**src/rtl/paralelo_serial_pkg.sv**
```systemverilog
// Shared constants and state encoding for the paralelo/serial line stages.
// Reused by the matching serial-to-parallel and demux stages.
package paralelo_serial_pkg;

    localparam int unsigned WIDTH_DEF      = 8;
    localparam logic [7:0]  IDLE_SYM       = 8'hBC;
    localparam int unsigned SYNC_WORDS_DEF = 4;

    typedef enum logic {
        SYNC   = 1'b0,
        ACTIVE = 1'b1
    } state_t;

endpackage

```
**src/rtl/paralelo_serial.sv**
```systemverilog
// Parallel-to-serial stage: sends a COM preamble after reset, then shifts each
// sampled word out MSB-first, inserting IDLE whenever valid_in is low.
module paralelo_serial
    import paralelo_serial_pkg::*;
#(
    parameter int unsigned      WIDTH      = WIDTH_DEF,
    parameter logic [WIDTH-1:0] IDLE       = WIDTH'(IDLE_SYM),
    parameter int unsigned      SYNC_WORDS = SYNC_WORDS_DEF
) (
    input  logic             clk_32f,
    input  logic             reset,
    input  logic             valid_in,
    input  logic [WIDTH-1:0] data_in,
    output logic             data_out,
    output logic             sample,
    output logic             sync_done
);

    localparam int unsigned       CNT_W     = (WIDTH > 1) ? $clog2(WIDTH) : 1;
    localparam int unsigned       SCNT_W    = (SYNC_WORDS > 1) ? $clog2(SYNC_WORDS) : 1;
    localparam logic [CNT_W-1:0]  CNT_LAST  = CNT_W'(WIDTH - 1);
    localparam logic [SCNT_W-1:0] SCNT_LAST = SCNT_W'(SYNC_WORDS - 1);

    state_t            r_state;
    logic [CNT_W-1:0]  r_cnt;
    logic [SCNT_W-1:0] r_scnt;
    logic [WIDTH-1:0]  r_word;
    logic              r_data_out;
    logic              r_sample;
    logic              r_sync_done;

    state_t            w_state_nxt;
    logic [CNT_W-1:0]  w_cnt_nxt;
    logic [SCNT_W-1:0] w_scnt_nxt;
    logic [WIDTH-1:0]  w_word_nxt;
    logic              w_data_out_nxt;
    logic              w_sample_nxt;
    logic              w_sync_done_nxt;
    logic              w_boundary;
    logic [WIDTH-1:0]  w_load_word;

    assign w_boundary  = (r_cnt == CNT_LAST);
    assign w_load_word = valid_in ? data_in : IDLE;

    // State register plus serial datapath registers.
    always_ff @(posedge clk_32f) begin
        if (reset) begin
            r_state     <= SYNC;
            r_cnt       <= '0;
            r_scnt      <= '0;
            r_word      <= IDLE;
            r_data_out  <= 1'b0;
            r_sample    <= 1'b0;
            r_sync_done <= 1'b0;
        end else begin
            r_state     <= w_state_nxt;
            r_cnt       <= w_cnt_nxt;
            r_scnt      <= w_scnt_nxt;
            r_word      <= w_word_nxt;
            r_data_out  <= w_data_out_nxt;
            r_sample    <= w_sample_nxt;
            r_sync_done <= w_sync_done_nxt;
        end
    end

    // Next-state: the word register only reloads on the last bit of a word.
    always_comb begin
        w_state_nxt     = r_state;
        w_scnt_nxt      = r_scnt;
        w_word_nxt      = r_word;
        w_sync_done_nxt = r_sync_done;
        w_cnt_nxt       = w_boundary ? '0 : r_cnt + CNT_W'(1);
        w_data_out_nxt  = r_word[CNT_LAST - r_cnt];

        if (w_boundary) begin
            case (r_state)
                SYNC: begin
                    if (r_scnt == SCNT_LAST) begin
                        w_state_nxt     = ACTIVE;
                        w_sync_done_nxt = 1'b1;
                        w_word_nxt      = w_load_word;
                    end else begin
                        w_word_nxt = IDLE;
                        w_scnt_nxt = r_scnt + SCNT_W'(1);
                    end
                end
                ACTIVE: begin
                    w_word_nxt = w_load_word;
                end
                default: begin
                    w_state_nxt = SYNC;
                end
            endcase
        end

        // Registered look-ahead of the sample strobe for the coming cycle.
        w_sample_nxt = (w_cnt_nxt == CNT_LAST) &&
                       ((w_state_nxt == ACTIVE) || (w_scnt_nxt == SCNT_LAST));
    end

    assign data_out  = r_data_out;
    assign sample    = r_sample;
    assign sync_done = r_sync_done;

endmodule

```
**config.mk**
```make
export PLATFORM = ihp-sg13g2
export DESIGN_NAME = paralelo_serial
export DESIGN_NICKNAME = d
export VERILOG_FILES = /design/src/rtl/paralelo_serial_pkg.sv /design/src/rtl/paralelo_serial.sv
export SDC_FILE = /design/constraint.sdc
export NUM_CORES = 1
export LEC_CHECK = 0
export ABC_AREA = 1
export BUFFER_PORTS_ARGS = -buffer_cell sg13g2_buf_1
export CORE_MARGIN = 22
export CORE_UTILIZATION = 40
export CTS_CLUSTER_SIZE = 7
export DETAILED_ROUTE_END_ITERATION = 16
export GPL_TIMING_DRIVEN = 0
export PLACE_DENSITY_LB_ADDON = 0.2
export SKIP_CTS_REPAIR_TIMING = 1
export SYNTH_ARGS = -nofsm -noshare
export SYNTH_HDL_FRONTEND = slang
export SYNTH_SLANG_ARGS = --single-unit
```
**constraint.sdc**
```tcl
create_clock -name clk_32f -period 2.15 [get_ports clk_32f]
set_input_delay 0.215 -clock clk_32f [delete_from_list [all_inputs] [get_ports clk_32f]]
set_output_delay 0.215 -clock clk_32f [all_outputs]
set_load 0.02 [all_outputs]
```
* Yosys cells after proc, flatten, opt, wreduce, memory -nomap -nowiden
Index checks and enable logic that the tools add are counted.
** Word-level totals
- Flip-flop bits (word level) :: 17
- Word-level logic and storage cells :: 31
- Bits of input ports :: 11
- Output and inout bits :: 3
** Cells by class
- Muxes and demuxes :: 12
- Bitwise logic cells :: 1
- Equal/unequal tests :: 4
- Reduce and logical (&&, ||, !) cells :: 3
- $lt $le $gt $ge :: 1
- Add/sub/neg operators :: 3
** Operators with widths (number)
- $mux W8 :: 2
- $pmux W8 S2 :: 1
- $eq A3 B3 Y1 const B :: 2
- $mux W2 :: 3
- $eq A2 B2 Y1 const B :: 2
- $lt A3 B4 Y1 const B :: 1
- $mux W1 :: 4
- $add A3 B1 Y3 const B :: 1
- $bmux W1 S3 :: 1
- $mux W3 :: 1
- $reduce_and A3 Y1 :: 1
- $sub A3 B3 Y3 const A :: 1
- $add A2 B1 Y2 const B :: 1
- $logic_and A1 B1 Y1 :: 1
- $logic_or A1 B1 Y1 :: 1
- $not A1 Y1 :: 1

* Depth between registers and ports, before layout
- Depth in word-level cells :: 7
- Mapped depth :: 7
- Depth with buffers taken out :: 6

* Least setup slack after synthesis
No wires, ideal clock.
- Path type :: register to register
- From :: reg r_cnt[0]
- To :: reg r_sync_done, in the netlist sync_done
- Setup time :: 122 ps
- Data arrival time :: 672 ps
- Data required time :: 2028 ps
- Cell stages (with the launch flop) :: 7
- Slack :: 1356 ps
- Clock period less this slack :: 794 ps
- Path through :: dfrbpq_1 -> buf_8 -> nand2_2 -> nor2b_2 -> buf_8 -> nand3_1 -> a21oi_1
** On the way
- Longest elaborated chain between the ends :: 2
** RTL lines
- start, declared :: line paralelo_serial.sv:25 : logic [CNT_W-1:0] r_cnt;
- start signal, assigned :: line paralelo_serial.sv:57 : r_cnt <= w_cnt_nxt;
- $eq A3 B3 Y1 :: line paralelo_serial.sv:42 : assign w_boundary = (r_cnt == CNT_LAST);
- $reduce_and A3 Y1 (no source line)
- end signal, assigned :: line paralelo_serial.sv:62 : r_sync_done <= w_sync_done_nxt;
- end, declared :: line paralelo_serial.sv:30 : logic r_sync_done;
Every way passes these cells.
A chain may end at the register's enable or synchronous reset.

* Worst setup path in the final report
Ends and elaborated chain as after synthesis.

==> reports/results.tsv <==
stage	metric	value	unit
sta	setup repair after global routing missed its margin	false	
synth	Compound-Gate Fraction of Synth Area	7.41	%
routing	Vias/cell	4.74	
floorplanning	die width	106	um
sta	Least-Margin Pin Slew	0.198	ns
sta	pins over their fanout limit	0	
final_layout	final net count	153	
worst_setup_path	crit path DAT	1.35	ns
grt	vias in the first global route	698	
worst_setup_path	CP startpoint kind	flip-flop	
grt	initial antenna violation count	0	
routing	WL Metal3	1.04	mm
grt	largest net degree at the start of global routing	9	
cts	H-tree Lvls	2	
sta	fin crit share	59.9	%
sta	Max Slew Vio Count	0	
worst_setup_path	FF-to-FF Start	r_cnt[0]$_SDFF_PP0_	
final_layout	Ant. Diodes	0	
final_layout	register area	833	um2
grt	first-pass GRT wire length	4.21	mm
sta	Clock Skews	0.00690	ns
grt	Metal2 Track Usage GR	9.87	%
worst_setup_path	crit end category	flip-flop	
routing	Metal2 Wirelength	1.42	mm
routing	Avg WL per Cell	17.5	um
sta	final setup vio count	0	
sta	Hold Violations, Final	0	
floorplanning	die span in y	106	um
worst_setup_path	largest incremental delay on the critical path	0.20	ns
job	max-cap violations	0	
cts	CTS Buf Count	5	
sta	Max-slew headroom	92.1	%
synth	Yosys Warn Count	1	
cts	Worst-Skew Late Latency	0.19	ns
worst_setup_path	worst path bufs/invs	4	
synth	cell area after synthesis	1540	um2
routing	Antenna Nets Post-Route	0	
grt	Most Crowded Layer GR	Metal2	
synth	simple-gate share of the synthesized area	30.1	%
final_layout	footprint of the multi-input gates	579	um2
sta	Fmax achieved	0.777	GHz
min_path	hold depth	3	
synth	Seq cells post-synth	17	
worst_setup_path	worst-path fanout max	8	
worst_setup_path	FF-to-FF setup slack	0.86	ns
grt	Metal3 usage	5.13	%
floorplanning	IO Count	14	
routing	vias after detailed routing	678	
routing	DRT Wirelength	2.50	mm
final_layout	fin util	49.0	%
grt	global-route track usage on Metal4	0	%
min_path	worst hold-check path type	in2reg	
grt	gr usage total	3.59	%
cts	CTS tree	built	
pwr	leakage power	0.119	uW
pwr	PD cells	315	nW/um2
placement	GPL Wtd Cong	0.480	
floorplanning	Initial Utilization	41.2	%
final_layout	Filler cells	247	
worst_setup_path	Reg2Reg Depth	8	
worst_setup_path	Crit Path Class	reg2reg	
worst_setup_path	CP max stage cell	dfrbpq_1	
synth	Syn Inst Count	103	
pwr	Design Power	579	uW
synth	syn avg cell area	15.0	um2
synth	post-synthesis mux area share	0	%
sta	min cycle time layout	1.29	ns
worst_setup_path	CP cell instances	buf_8 > buf_1 > nand2_2 > nor2b_2 > buf_8 > buf_1 > nand3_1 > a21oi_1	
cts	Clock transition at path regs	0.06	ns
routing	Metal4 routed wirelength	37	um
synth	Distinct cells, synth	15	
synth	sequential element share of the synthesized area	54.0	%
placement	Detailed Place HPWL	1.95	mm
status	status	complete, no violations	
cts	clk sinks	17	
worst_setup_path	Worst path top cell family by delay	buffers and inverters	
grt	Overflow after GRT	0	
worst_setup_path	CP required	2.21	ns
worst_setup_path	critical register-to-register path endpoint	sync_done$_SDFFE_PP0P_	
pwr	worst vdd ir	2.89	mV
routing	Initial DRT Pass Iterations	4	
min_path	Min-Delay Startpoint	data_in[0]	
cts	Clock Root Buffer	buf_2	
synth	combinational family with the most area after synthesis	simple AND/OR/NAND/NOR gates	
floorplanning	# Taps	0	
final_layout	Area growth syn-to-layout	19.1	%
min_path	Hold EP	r_word[0]$_SDFFE_PP0P_	
floorplanning	# rows	16	
floorplanning	die area	11300	um2
placement	Port Buffers	13	
cts	buffer depth of the longest clock path	2	
synth	post-synthesis xor/xnor area fraction	0	%
floorplanning	core area	3740	um2
final_layout	share of layout cells above drive strength 1	6.99	%
routing	Iteration-0 DRC Markers	37	
sta	total negative slack	0	ns
worst_setup_path	Critical Path Source	r_cnt[0]$_SDFF_PP0_	
routing	DRC	0	
power by group:
part / switching, uW / total [uW] / internal (uW)
Combinational: 17.3 / 31.8 / 14.4
Sequential: 3.21 / 423 / 420
Clock: 73.3 / 124 / 50.4
cell families after synthesis:
group	after synthesis
AO/OA/AOI/OAI	12
buffers and inverters	16
flip-flops	17
other	1
AND/OR/NAND/NOR	57
tightest hold or removal path, stage by stage:
cell,delay (ns)
buf_1,0.05
nand2_1,0.04
a21oi_1,0.05
layer usage:
metal	vias up	share of wire (%)
Metal1	397	-
Metal2	270	57
Metal3	9	41
Metal4	2	1.5
Metal5	-	0.28
worst max path at each step:
stage / to / depth (start not counted)
final: sync_done$_SDFFE_PP0P_ / 8
after floorplan: sync_done$_SDFFE_PP0P_ / 6
after CTS: sync_done$_SDFFE_PP0P_ / 8
after global placement: r_word[4]$_SDFFE_PP1P_ / 6
after detailed placement: sync_done$_SDFFE_PP0P_ / 8
after global routing: sync_done$_SDFFE_PP0P_ / 8
cell usage after synthesis, drive strengths merged:
cell	instances	area (um2)
a21oi	9	87.1
buf	2	47.2
dfrbpq	17	833
inv	14	76.2
nand2	25	185
nand2b	7	63.5
nand3	12	109
nor2	8	58.1
nor2b	2	21.8
nor3	3	27.2
o21ai	3	27.2
tiehi	1	7.26
cells in the final DEF, fill, tap and decap left out:
cell and n:
buf_8 2, inv_1 17, nor2b_1 1, nand2b_1 7
dfrbpq_1 17, nor2b_2 1, nand2_1 24, buf_1 16
nor2_1 8, nor3_1 3, a21oi_2 1, a21oi_1 8
tiehi 17, nand2_2 1, nand3_1 12, buf_2 5
o21ai_1 3
sequential cells by signal (all words and copies together) (netlist names):
name,count
sample,1
r_state,1
r_word,8
r_scnt,2
sync_done,1
r_cnt,3
data_out,1
final cells by class:
class,instances,area share [%]
Multi-Input combinational cell,69,31.5
Clock buffer,5,2.47
Sequential cell,17,45.4
Tie cell,17,6.72
Inverter,14,4.15
Timing Repair Buffer,16,6.32
Buffer,2,2.57
Clock inverter,3,0.889
per-stage QoR:
step                      instances  hold slack [ns]  instance area (um2)  setup WS [ns]
after floorplan                 119            0.268                 1660           1.36
after global placement          132            0.288                 1750           1.25
after detailed placement        135            0.289                 1770          0.860
after CTS                       143            0.185                 1840          0.839
after global routing            143            0.173                 1840          0.732
final                           143            0.192                 1840          0.862
Power figures use the tool's default switching activity.
